`config.mk`:
```
export PLATFORM = asap7
export DESIGN_NAME = sm_walk_sequencer
export DESIGN_NICKNAME = d
export VERILOG_FILES = /design/src/rtl/sm_walk_sequencer.sv
export SDC_FILE = /design/constraint.sdc
export NUM_CORES = 1
export LEC_CHECK = 0
export BUFFER_PORTS_ARGS = -buffer_cell BUFx2_ASAP7_75t_R
export CORE_UTILIZATION = 36
export CORNER = WC
export DETAILED_ROUTE_END_ITERATION = 16
export REMOVE_ABC_BUFFERS = 1
export SYNTH_ARGS = -nofsm -noshare
export SYNTH_HDL_FRONTEND = slang
export SYNTH_SLANG_ARGS = --single-unit
```
`constraint.sdc`:
```
# times in ps, capacitances in fF
create_clock -name clk -period 500 [get_ports clk]
set_input_delay 25 -clock clk [delete_from_list [all_inputs] [get_ports clk]]
set_output_delay 25 -clock clk [all_outputs]
set_load 1 [all_outputs]
```
`src/rtl/sm_walk_sequencer.sv`:
```
// -----------------------------------------------------------------------------
// sm_walk_sequencer
// Synthesizable driver for the 11-state (0..10) protocol walk. Each accepted
// step pulse takes one transition; branch choices come from an internal 16-bit
// Galois LFSR (mask 16'hB400). With ERR_INJECT_EN defined, fault injection can
// bump the next state by one so that downstream assertions see illegal moves.
//
// Configuration macro: ERR_INJECT_EN (undefined = injection compiled out,
// inj_en ignored, bugged/bug_cnt stay 0).
//
// Ports
//   clk        in   1      clock, all logic on posedge
//   rst        in   1      synchronous active-high reset
//   step       in   1      advance one transition this cycle
//   seed_ld    in   1      load seed into LFSR (wins over step)
//   seed       in   16     value for seed_ld (0 maps to SEED)
//   inj_en     in   1      enable fault injection (ERR_INJECT_EN builds only)
//   state      out  4      current state
//   old_state  out  4      state before the last step
//   bugged     out  1      1-cycle pulse: last step was injected
//   illegal    out  1      combinational: state > 10
//   trans_cnt  out  CNT_W  steps taken, saturating
//   bug_cnt    out  CNT_W  injected steps, saturating
// -----------------------------------------------------------------------------
module sm_walk_sequencer #(
  parameter logic [15:0] SEED       = 16'hACE1,
  parameter logic [7:0]  INJ_THRESH = 8'd120,
  parameter int          CNT_W      = 16
) (
  input  logic             clk,
  input  logic             rst,
  input  logic             step,
  input  logic             seed_ld,
  input  logic [15:0]      seed,
  input  logic             inj_en,
  output logic [3:0]       state,
  output logic [3:0]       old_state,
  output logic             bugged,
  output logic             illegal,
  output logic [CNT_W-1:0] trans_cnt,
  output logic [CNT_W-1:0] bug_cnt
);

  typedef enum logic [3:0] {
    ST_0   = 4'd0,  ST_1   = 4'd1,  ST_2   = 4'd2,  ST_3   = 4'd3,
    ST_4   = 4'd4,  ST_5   = 4'd5,  ST_6   = 4'd6,  ST_7   = 4'd7,
    ST_8   = 4'd8,  ST_9   = 4'd9,  ST_10  = 4'd10, ST_X11 = 4'd11,
    ST_X12 = 4'd12, ST_X13 = 4'd13, ST_X14 = 4'd14, ST_X15 = 4'd15
  } state_e;

  localparam logic [15:0]      LFSR_MASK = 16'hB400;
  localparam logic [CNT_W-1:0] CNT_MAX   = {CNT_W{1'b1}};
  localparam logic [CNT_W-1:0] CNT_ONE   = {{(CNT_W-1){1'b0}}, 1'b1};

  // One right-shift of the Galois LFSR; the mask is folded in when bit 0 falls out.
  function automatic logic [15:0] lfsr_adv(input logic [15:0] v);
    lfsr_adv = {1'b0, v[15:1]} ^ (v[0] ? LFSR_MASK : 16'h0000);
  endfunction

  // Saturating increment: holds at all-ones instead of wrapping.
  function automatic logic [CNT_W-1:0] sat_inc(input logic [CNT_W-1:0] c);
    if (c == CNT_MAX) begin
      sat_inc = c;
    end else begin
      sat_inc = c + CNT_ONE;
    end
  endfunction

  state_e           state_r;
  state_e           old_r;
  logic [15:0]      lfsr_r;
  logic             bugged_r;
  logic [CNT_W-1:0] trans_r;
  logic [CNT_W-1:0] bugc_r;

  state_e           nxt_l_s;
  state_e           nxt_s;
  logic             inj_s;
  logic [3:0]       bump_s;

`ifdef ERR_INJECT_EN
  // Injection fires when enabled and the upper LFSR byte exceeds the threshold.
  always_comb begin
    inj_s = inj_en && (lfsr_r[15:8] > INJ_THRESH);
  end
`else
  logic unused_inj_en_s;
  assign unused_inj_en_s = inj_en;

  // Injection is compiled out: the walk always follows the legal table.
  always_comb begin
    inj_s = 1'b0;
  end
`endif

  // Next-state decode; branch choices use the pre-shift LFSR value.
  always_comb begin
    nxt_l_s = ST_0;
    case (state_r)
      ST_0:    nxt_l_s = ST_1;
      ST_1:    nxt_l_s = lfsr_r[0] ? ST_4 : ST_2;
      ST_2:    nxt_l_s = ST_3;
      ST_3:    nxt_l_s = (lfsr_r[3:0] < 4'd2) ? ST_5 : ST_1;
      ST_4:    nxt_l_s = ST_5;
      ST_5:    nxt_l_s = lfsr_r[4] ? ST_1 : ST_6;
      ST_6:    nxt_l_s = ST_7;
      ST_7:    nxt_l_s = (lfsr_r[2:0] < 3'd5) ? ST_0 : ST_8;
      ST_8: begin
        if (lfsr_r[5:0] < 6'd19) begin
          nxt_l_s = ST_2;
        end else if (lfsr_r[5:0] < 6'd31) begin
          nxt_l_s = ST_4;
        end else if (lfsr_r[5:0] < 6'd39) begin
          nxt_l_s = ST_10;
        end else if (lfsr_r[5:0] < 6'd45) begin
          nxt_l_s = ST_9;
        end else begin
          nxt_l_s = ST_2;
        end
      end
      ST_9:    nxt_l_s = ST_0;
      ST_10:   nxt_l_s = ST_0;
      default: nxt_l_s = ST_4;  // recover from 11..15
    endcase

    // Injected step lands one past the legal target, wrapping 15 -> 0.
    bump_s = 4'(nxt_l_s) + 4'd1;
    if (inj_s) begin
      nxt_s = state_e'(bump_s);
    end else begin
      nxt_s = nxt_l_s;
    end
  end

  // State, history, LFSR and counters; rst > seed_ld > step.
  always_ff @(posedge clk) begin
    if (rst) begin
      state_r  <= ST_0;
      old_r    <= ST_0;
      lfsr_r   <= SEED;
      bugged_r <= 1'b0;
      trans_r  <= {CNT_W{1'b0}};
      bugc_r   <= {CNT_W{1'b0}};
    end else if (seed_ld) begin
      lfsr_r   <= (seed == 16'h0000) ? SEED : seed;
      bugged_r <= 1'b0;
    end else if (step) begin
      old_r    <= state_r;
      state_r  <= nxt_s;
      lfsr_r   <= lfsr_adv(lfsr_r);
      trans_r  <= sat_inc(trans_r);
      bugged_r <= inj_s;
      if (inj_s) begin
        bugc_r <= sat_inc(bugc_r);
      end
    end else begin
      bugged_r <= 1'b0;
    end
  end

  assign state     = state_r;
  assign old_state = old_r;
  assign bugged    = bugged_r;
  assign trans_cnt = trans_r;
  assign bug_cnt   = bugc_r;
  assign illegal   = (state_r > ST_10);

endmodule

```
Word level (Yosys, flattened, before mapping)
Index checks and enable logic that the tools add are counted.

storage, ports and cells
  register bits after elaboration = 40
  latch bits = 0
  RAM bits = 0
  memory bits (read-only) = 0
  input bits = 21
  output and inout bits = 42
  word-level logic and storage cells = 45
  memories = 0

operators by class
  add/sub/neg operators = 1
  $mul = 0
  divide/modulo/power cells = 0
  $lt $le $gt $ge = 7
  equality and inequality tests = 11
  shift-type cells = 0
  multiplexer cells = 13
  bitwise logic cells = 3
  reduce and logical (&&, ||, !) cells = 6

operators with widths
  kind                   count
  $mux 16                4
  $pmux 4 s10            1
  $mux 4                 5
  $add 16x1->16 const B  1
  $eq 16x16->1 const B   1
  $eq 4x3->1 const B     4
  $logic_not 16->1       1
  $xor 15x16->16         1
  $eq 4x4->1 const B     3
  $lt 6x5->1 const B     2
  $lt 6x6->1 const B     2
  $mux 3                 3
  $eq 4x2->1 const B     2
  $eq 4x1->1 const B     1
  $gt 4x4->1 const B     1
  $logic_not 4->1        1
  $lt 4x2->1 const B     1
  $lt 3x3->1 const B     1
  $reduce_and 3->1       1
  $not 1->1              2
  $reduce_and 2->1       1
  $reduce_bool 2->1      1
  $reduce_or 2->1        1

Longest topological paths before layout
Gate-level depths: netlist (run 1).

  word-level depth = 6
  gate-level depth with buffers = 6
  gate-level depth less buffers = 5

Worst setup path after synthesis (run 1)
Ideal clock, no wire load.

  path kind = register to register
  start = register trans_r[11] (netlist: trans_cnt[11])
  end = register trans_r[14] (netlist: trans_cnt[14])
  setup time = 29.2 ps
  arrival time = 397.7 ps
  required time = 470.8 ps
  setup slack = 73.1 ps
  cell stages (with the launch flop) = 6
  path buffers = 0
  path through = DFFHQNx1 -> OR5x1 -> OR4x2 -> OR4x1 -> NAND2x1 -> AND3x2

between the ends
  cells in the longest elaborated chain, start to end = 3
  elaborated cells on any way between the ends = 4

ends and longest elaborated chain
  element                                                line  source
  start, declared                                        73    logic [CNT_W-1:0] trans_r;
  start signal, assigned                                 142   trans_r <= {CNT_W{1'b0}};
  start signal, assigned                                 151   trans_r <= sat_inc(trans_r);
  branches (longest 3 deep; another with $add 16x1->16)  -

Several ways; the timed one is not identified.
A chain may end at the register's enable or synchronous reset.

Worst setup path after layout (run 1)
  start = register trans_r[9] (netlist: trans_cnt[9])
  end = register trans_r[14] (netlist: trans_cnt[14])

The elaborated chain is that of the path after synthesis.

==> run summary, run 1 <==
Status = completed
Crit path launch type = register
CP Max Fanout = 7
Starting Density = 37.6%
Clock tree sinks = 40
DRC = 0
Global-route wire length before repair = 1080 µm
Final HPWL DP = 504 µm
Synth Instances = 302
Post-CTS setup buffers = 0
Worst-skew pair later-pin latency = 80 ps
Synth unique cells = 28
Crit path DAT = 506 ps
Reg2Reg Capture Point = trans_cnt[14]
Multi-input logic area = 18.4 µm²
Via count = 2586
CP Cell Sequence = OR5x1 > OR4x2 > OR4x1 > NAND2x1 > AND3x2
Largest family of logic cells by synthesized area = simple AND/OR/NAND/NOR gates
Post-synthesis compound-gate area fraction = 22.1%
Post-CTS Resized = 0
N_diodes = 0
DRT Pass-1 Iters = 4
Worst-case reg-to-reg path depth = 5
Htree depth = 2
WHS Endpoint = lfsr_r[5]
Worst Hold Depth = 3
Die Ht = 11.8 µm
WS Path Type = register to register
Seq cells post-synth = 40
DIE AREA = 139 µm²
Min Hold Slack = 10.7 ps
Setup crit end kind = register
Reg2reg start = trans_cnt[9]
CP max-delay cell = DFFHQNx1
Iter 0 DRT Violations = 77
TNS Setup = 0 ps
Min-Delay Path Class = primary input to register
FF+latch area = 11.7 µm²
Top_reg_cell synth = DFFHQNx1
Most common cell after layout, fill and taps aside = BUFx2
Core area = 91.9 µm²
Hold wc startpoint = seed[5]
Xor/xnor share of the synthesized area = 3.38%
Simple logic cell fraction of the synthesized area = 27.7%
Syn. warnings = 1
Number of vias per cell = 6.14
TritonCTS clock tree = built
Port bufs = 44
Reg2Reg Setup Slack = 53 ps
Grt ovf = 0
Final Hold Fails = 0
Synth Cell Area = 34.5 µm²
PwrDens = 3750 nW/µm²
Fin crit period = 447 ps
Post-synthesis async set-or-reset flop share = 0%
Nets = 371
Clock root buffer master = BUFx2
Max Root-Sink Buffers = 2
Layout cell share with drive strength beyond 1 = 38.2%
DRT Wirelength = 669 µm
Layout area overhead = 15.0%
Required @ worst endpoint = 559 ps
Largest net degree at the start of global routing = 21
Post-synthesis sequential area ratio = 33.8%
Num CTS Buffers = 5
Final Cycle Share = 89.4%
Lkg Pwr = 474 nW
GRT Total Usage = 5.94%
RSZ-0062 raised after global routing = false
Boundary Pins = 63
Finished Layout Cells = 421
Post-synthesis adder-cell area fraction = 0%
Most frequent cells in the layout = BUFx2 (68), INVx1 (41), DFFHQNx1 (40), AO21x1 (33), NAND2x1 (24)
Avg WL per Cell = 1.59 µm
Cell Rows = 35
Fmax achieved = 2240 MHz
Max incr delay on CP = 108 ps
Placed cells = 401
Skew final = 7.29 ps
Final slew viol count = 0
Die width = 11.8 µm
Final setup violating endpoints = 0
Worst-path clk slew = 54 ps
Post-Syn Area per Cell = 0.114 µm²
Slew HR = 54.1%
Slew @ Worst Pin = 147 ps
Max-cap viol count = 0
Number of fillers in the final layout = 509
PnR Total Power = 0.000149 W
Routability Congestion = 0.544
Worst VDD drop = 1.09 mV
Antenna-violating nets left = 0
Number of global-route vias before repair = 2457
==> sequential cells by signal (all words and copies together), names as in the netlist <==
name,cells
lfsr_r,16
trans_cnt,16
old_state,4
state,4
==> where the power goes <==
| part | internal, W | total (W) | switching [W] |
|---|---|---|---|
| clock network | 0.0000138 | 0.0000370 | 0.0000231 |
| registers | 0.0000777 | 0.0000815 | 0.00000374 |
| logic | 0.0000165 | 0.0000305 | 0.0000136 |
| total | 0.000108 | 0.000149 | 0.0000405 |
==> critical path: cells and delay by family, from the launching register on <==
kind             cells  cell delay, ps
DFF                  1             108
and+or+nand+nor      5             318
==> cells in the mapped netlist (2+ instances only) <==
cell type	number	area [µm²]
OAI21x1	4	0.467
OR5x1	6	0.700
OR3x1	15	1.31
OA21x2	8	0.816
INVx1	41	1.79
AND3x1	10	0.875
NOR2x1	5	0.437
AO21x1	33	2.89
BUFx2	35	2.55
OR2x2	7	0.612
XNOR2x2	2	0.321
XOR2x2	2	0.321
AND2x2	21	1.84
AND4x1	3	0.306
AOI21x1	2	0.233
DFFHQNx1	40	11.7
AO221x1	2	0.292
OR4x1	8	0.816
AND5x1	2	0.233
AOI211x1	2	0.350
OA211x2	21	2.45
XNOR2x1	3	0.525
OR4x2	2	0.233
NAND2x1	24	2.10
==> stage by stage <==
stage	setup WS, ps	utilization, %	area [µm²]
global route	42.6	43.2	39.7
finish	53.2	43.2	39.7
floorplan	72.1	-	32.6
global placement	58.8	41.6	38.2
CTS	54.4	43.0	39.5
detailed placement	57.2	41.6	38.2
==> cell families (layout without fill, tap and decap cells) <==
logic type | after synthesis | in the layout
buf+inv | 77 | 110
compound gates | 73 | 73
flops | 40 | 40
simple gates | 104 | 104
xor+xnor | 7 | 7
other cells | 1 | 17
==> how the worst max path moves through the flow <==
stage,from,end,slack [ps],depth (start not counted)
finish,trans_cnt[9],trans_cnt[14],53,5
global route,trans_cnt[4],trans_cnt[14],43,5
CTS,trans_cnt[11],trans_cnt[14],54,5
global placement,trans_cnt[11],trans_cnt[14],59,5
floorplan,trans_cnt[11],trans_cnt[14],72,5
detailed placement,trans_cnt[11],trans_cnt[14],57,5
==> final cells by class <==
type | count | area share, %
multi-input combinational | 184 | 46.3
tie | 17 | 1.87
clock buffer | 8 | 1.58
tap | 70 | 5.14
inverter | 41 | 4.52
timing repair buffer | 61 | 11.2
sequential | 40 | 29.4
==> routing by layer <==
metal	wire, µm	GRT usage [%]
M7	0	0
M6	0	0
M5	23	1.93
M4	66	2.67
M3	296	10.7
M2	283	13.9
==> repair_timing <==
| item | CTS | global route |
|---|---|---|
| setup endpoints to repair | 0 | 0 |
| endpoints found under the hold margin | 17 | 2 |
| hold buffers | 10 | 2 |
Note: power is estimated with default switching activity, not from simulation.
==> run 2: changes to the inputs <==
Settings changed: GPL_TIMING_DRIVEN set to 0.
==> run summary, run 2 (synthesis gave the netlist of run 1 again) <==
Worst-path clk slew = 54 ps (about the same)
Clock tree sinks = 40 (unchanged)
DRT Wirelength = 672 µm (was 669 µm)
Clk pwr share = 24.8% (about the same)
DRC = 0 (unchanged)
Setup crit end kind = register (unchanged)
Final HPWL DP = 485 µm (was 504 µm)
WS Path Type = register to register (unchanged)
Core area = 91.9 µm² (unchanged)
CP Max Fanout = 7 (unchanged)
RSZ-0062 raised after global routing = false (unchanged)
Final setup violating endpoints = 0 (unchanged)
CP Cell Sequence = OR5x1 > OR4x2 > OR4x1 > NAND2x1 > AND3x2 (unchanged)
Required @ worst endpoint = 564 ps (was 559 ps)
Final Hold Fails = 0 (unchanged)
Via count = 2623 (was 2586)
Slew @ Worst Pin = 265 ps (was 147 ps)
Status = completed (unchanged)
Avg WL per Cell = 1.61 µm (was 1.59 µm)
Placed cells = 396 (was 401)
Final Cycle Share = 89.5% (was 89.4%)
Nets = 368 (was 371)
Hold wc startpoint = seed[6] (was seed[5])
Crit path launch type = register (unchanged)
Number of global-route vias before repair = 2417 (was 2457)
Worst-skew pair later-pin latency = 79 ps (was 80 ps)
Final WS setup = 52.6 ps (was 53.2 ps)
Most frequent cells in the layout = BUFx2 (63), INVx1 (41), DFFHQNx1 (40), AO21x1 (33), NAND2x1 (24) (was BUFx2 (68), INVx1 (41), DFFHQNx1 (40), AO21x1 (33), NAND2x1 (24))
Iter 0 DRT Violations = 81 (was 77)
Skew final = 7.59 ps (was 7.29 ps)
Post-CTS setup buffers = 0 (unchanged)
Global-route wire length before repair = 1080 µm (about the same)
Clock root buffer master = BUFx2 (unchanged)
Number of fillers in the final layout = 517 (was 509)
Reg2Reg Setup Slack = 53 ps (about the same)
Slew HR = 17.3% (was 54.1%)
Max incr delay on CP = 109 ps (was 108 ps)
PnR Total Power = 0.000149 W (about the same)
Layout cell share with drive strength beyond 1 = 37.6% (was 38.2%)
N_diodes = 0 (unchanged)
Number of vias per cell = 6.28 (was 6.14)
Port bufs = 44 (unchanged)
TritonCTS clock tree = built (unchanged)
Crit path DAT = 511 ps (was 506 ps)
Most common cell after layout, fill and taps aside = BUFx2 (unchanged)
Logic gate share of total power = 20.5% (about the same)
Switching Fraction = 27.1% (was 27.2%)
Seq pwr share = 54.7% (about the same)
Die Ht = 11.8 µm (unchanged)
Die width = 11.8 µm (unchanged)
Grt ovf = 0 (unchanged)
CP max-delay cell = DFFHQNx1 (unchanged)
Min Hold Slack = 11.4 ps (was 10.7 ps)
Lkg Pwr = 475 nW (was 474 nW)
Min-Delay Path Class = primary input to register (unchanged)
Antenna-violating nets left = 0 (unchanged)
Setup crit start = trans_cnt[11] (was trans_cnt[9])
PwrDens = 3760 nW/µm² (was 3750 nW/µm²)
Worst VDD drop = 1.06 mV (was 1.09 mV)
Boundary Pins = 63 (unchanged)
NetSw = 0.0000404 W (was 0.0000405 W)
Fmax achieved = 2240 MHz (about the same)
Num CTS Buffers = 5 (unchanged)
Starting Density = 37.6% (unchanged)
Layout area overhead = 14.8% (was 15.0%)
DRT Pass-1 Iters = 2 (was 4)
Cell Rows = 35 (unchanged)
Largest net degree at the start of global routing = 29 (was 21)
Power Internal = 0.000108 W (about the same)
Max-cap viol count = 0 (unchanged)
GRT Total Usage = 5.88% (was 5.94%)
Max Root-Sink Buffers = 2 (unchanged)
DIE AREA = 139 µm² (unchanged)
Reg2reg start = trans_cnt[11] (was trans_cnt[9])
Routability Congestion = 0.553 (was 0.544)
Htree depth = 2 (unchanged)
Finished Layout Cells = 418 (was 421)
Dpl ws = -14.4 ps (was 57.2 ps)
Fin crit period = 447 ps (about the same)
Final slew viol count = 0 (unchanged)
run 2: timing repair:
item / in CTS / in global routing
hold endpoints to repair: 17 / 2
gates resized for setup: 0 / 0
setup endpoints to repair: 0 / 0
hold buffers: 10 / 2
run 2: metrics by stage:
| step | TNS (ps) | utilization, % | instance area [µm²] |
|---|---|---|---|
| 3_5_place_dp | -24.3 | 41.2 | 37.8 |
| 3_3_place_gp | -21.9 | 41.2 | 37.8 |
| 6_report | 0 | 43.1 | 39.6 |
| 4_1_cts | 0 | 42.7 | 39.2 |
| 2_1_floorplan | 0 | - | 32.6 |
| 5_1_grt | 0 | 43.1 | 39.6 |
run 2: area by class of cell:
| cell class | instances | area, µm² | area share (%) |
|---|---|---|---|
| clock buffers | 8 | 0.627 | 1.58 |
| inverters | 41 | 1.79 | 4.53 |
| repair buffers | 58 | 4.37 | 11.0 |
| tie cells | 17 | 0.744 | 1.88 |
| flip-flops and latches | 40 | 11.7 | 29.4 |
| multi-input cells | 184 | 18.4 | 46.4 |
| well taps | 70 | 2.04 | 5.15 |
run 2: worst paths after layout:
check | to | depth (start not counted)
worst min register to register | trans_cnt[2] | 1
worst max register to register | trans_cnt[14] | 5
worst max-delay path | trans_cnt[14] | 5
worst min-delay path | lfsr_r[6] | 3
run 2: metal layers:
metal  share of wire (%)  wire length (µm)  global-route usage [%]
M2                    42               279                    13.6
M6                     0                 0                       0
M4                    10                69                    2.70
M5                   3.6                24                    1.74
M3                    44               298                    10.8
M7                     0                 0                       0
run 2: power groups by stage:
stage	sequential [W]	clock, W	combinational [W]
after global placement	0.0000846	0	0.0000288
final	0.0000815	0.0000369	0.0000306
after CTS	0.0000816	0.0000377	0.0000300
after floorplan	0.0000840	0	0.0000216
after global routing	0.0000819	0.0000398	0.0000324
after detailed placement	0.0000847	0	0.0000289
run 2: worst max-delay path: cells and delay by family (launching register included):
kind          cells  cell delay (ps)
flops             1              109
simple gates      5              322
==> run 3: changes to the inputs <==
Clock period 500 ps to 540 ps, I/O delays scaled along.
==> run summary, run 3 (synthesis gave the netlist of run 1 again) <==
DIE AREA = 139 µm² (unchanged)
CP Max Fanout = 7 (unchanged)
Reg2Reg Setup Slack = 92 ps (was 53 ps)
Fmax achieved = 2230 MHz (was 2240 MHz)
Skew final = 7.59 ps (about the same)
Crit path launch type = register (unchanged)
Worst-skew pair later-pin latency = 79 ps (about the same)
Fin crit period = 448 ps (was 447 ps)
N_diodes = 0 (unchanged)
Grt ovf = 0 (unchanged)
Cell Rows = 35 (unchanged)
Worst-path clk slew = 54 ps (about the same)
Number of global-route vias before repair = 2421 (was 2417)
TNS Setup = 0 ps (unchanged)
Max Root-Sink Buffers = 2 (unchanged)
Clock root buffer master = BUFx2 (unchanged)
DRT Wirelength = 668 µm (was 672 µm)
Layout area overhead = 14.4% (was 14.8%)
Final Cycle Share = 83.0% (was 89.5%)
Iter 0 DRT Violations = 72 (was 81)
Starting Density = 37.6% (unchanged)
Htree depth = 2 (unchanged)
Reg2reg start = trans_cnt[11] (unchanged)
Worst VDD drop = 0.976 mV (was 1.06 mV)
Clock tree sinks = 40 (unchanged)
Num CTS Buffers = 5 (unchanged)
Global-route wire length before repair = 1080 µm (about the same)
Hold wc startpoint = seed[10] (was seed[6])
Slew HR = 15.3% (was 17.3%)
Status = completed (unchanged)
WHS Endpoint = lfsr_r[10] (was lfsr_r[6])
Final setup violating endpoints = 0 (unchanged)
Final HPWL DP = 485 µm (unchanged)
Avg WL per Cell = 1.61 µm (about the same)
Number of vias per cell = 6.24 (was 6.28)
PwrDens = 3490 nW/µm² (was 3760 nW/µm²)
Final Hold Fails = 0 (unchanged)
DRT Pass-1 Iters = 3 (was 2)
Most common cell after layout, fill and taps aside = BUFx2 (unchanged)
Slew @ Worst Pin = 271 ps (was 265 ps)
RSZ-0062 raised after global routing = false (unchanged)
Post-route cell area = 39.5 µm² (was 39.6 µm²)
TritonCTS clock tree = built (unchanged)
Final slew viol count = 0 (unchanged)
Core area = 91.9 µm² (unchanged)
Die width = 11.8 µm (unchanged)
Final WS setup = 91.8 ps (was 52.6 ps)
Setup crit end kind = register (unchanged)
Area of placed instances = 37.8 µm² (unchanged)
Required @ worst endpoint = 604 ps (was 564 ps)
Crit path DAT = 512 ps (was 511 ps)
Max-cap viol count = 0 (unchanged)
Routability Congestion = 0.553 (unchanged)
Worst Hold Depth = 3 (unchanged)
Lkg Pwr = 473 nW (was 475 nW)
Nets = 366 (was 368)
Largest net degree at the start of global routing = 29 (unchanged)
Via count = 2597 (was 2623)
Die Ht = 11.8 µm (unchanged)
Min-Delay Path Class = primary input to register (unchanged)
Min Hold Slack = 9.31 ps (was 11.4 ps)
Worst-case reg-to-reg path depth = 5 (unchanged)
WS Path Type = register to register (unchanged)
Boundary Pins = 63 (unchanged)
Port bufs = 44 (unchanged)
Antenna-violating nets left = 0 (unchanged)
Post-CTS setup buffers = 0 (unchanged)
GRT Total Usage = 5.86% (was 5.88%)
Most frequent cells in the layout = BUFx2 (61), INVx1 (41), DFFHQNx1 (40), AO21x1 (33), NAND2x1 (24) (was BUFx2 (63), INVx1 (41), DFFHQNx1 (40), AO21x1 (33), NAND2x1 (24))
DRC = 0 (unchanged)
Layout cell share with drive strength beyond 1 = 37.3% (was 37.6%)
Dpl ws = 23.6 ps (was -14.4 ps)
Reg2Reg Capture Point = trans_cnt[14] (unchanged)
-- run 3: changes by cell type in the layout (fill, tap and decap cells not counted) --
cell   delta
BUFx2     -2
-- run 3: layer usage --
layer	vias to the layer above	wire length [µm]	track usage (%)
M7	-	0	0
M6	0	0	0
M5	0	24	1.74
M4	30	64	2.70
M3	127	295	10.8
M2	1369	284	13.5
M1	1071	-	-
-- run 3: metrics by stage --
stage / instances / util [%] / total power (W)
after floorplan: 282 / - / 0.0000978
after global placement: 396 / 41.2 / 0.000105
after detailed placement: 396 / 41.2 / 0.000105
after CTS: 413 / 42.6 / 0.000138
after global routing: 416 / 43.0 / 0.000142
final: 416 / 43.0 / 0.000138
-- run 3: worst max-delay path, cell delays in order (launching register included) --
cell      delay [ps]
DFFHQNx1         109
OR5x1             89
OR4x2             90
OR4x1             78
NAND2x1           23
AND3x2            44
-- run 3: where the power goes --
| group | leakage, nW | internal, W | switching, W | total (W) |
|---|---|---|---|---|
| registers | 111 | 0.0000719 | 0.00000345 | 0.0000755 |
| logic | 353 | 0.0000153 | 0.0000125 | 0.0000282 |
| clock network | 8.49 | 0.0000128 | 0.0000213 | 0.0000341 |
-- run 3: worst max path at each step --
| stage | from | end | slack, ps | cells after the start |
|---|---|---|---|---|
| 6_report | trans_cnt[11] | trans_cnt[14] | 92 | 5 |
| 5_1_grt | trans_cnt[4] | trans_cnt[14] | 85 | 5 |
| 4_1_cts | trans_cnt[9] | trans_cnt[14] | 92 | 5 |
| 3_5_place_dp | seed_ld | trans_cnt[14] | 24 | 6 |
| 3_3_place_gp | seed_ld | trans_cnt[14] | 25 | 6 |
| 2_1_floorplan | trans_cnt[11] | trans_cnt[14] | 112 | 5 |
-- run 3: final cells by class --
class	instances	area, µm²
Tap cell	70	2.04
Tie cell	17	0.744
Timing Repair Buffer	56	4.23
Sequential cell	40	11.7
Clock buffer	8	0.627
Inverter	41	1.79
Multi-Input combinational cell	184	18.4
Fill cell	522	52.4
-- run 3: timing repair --
action                                 CTS  global route
hold buffers                             9             1
resized for setup                        0             0
endpoints found under the hold margin   16             2
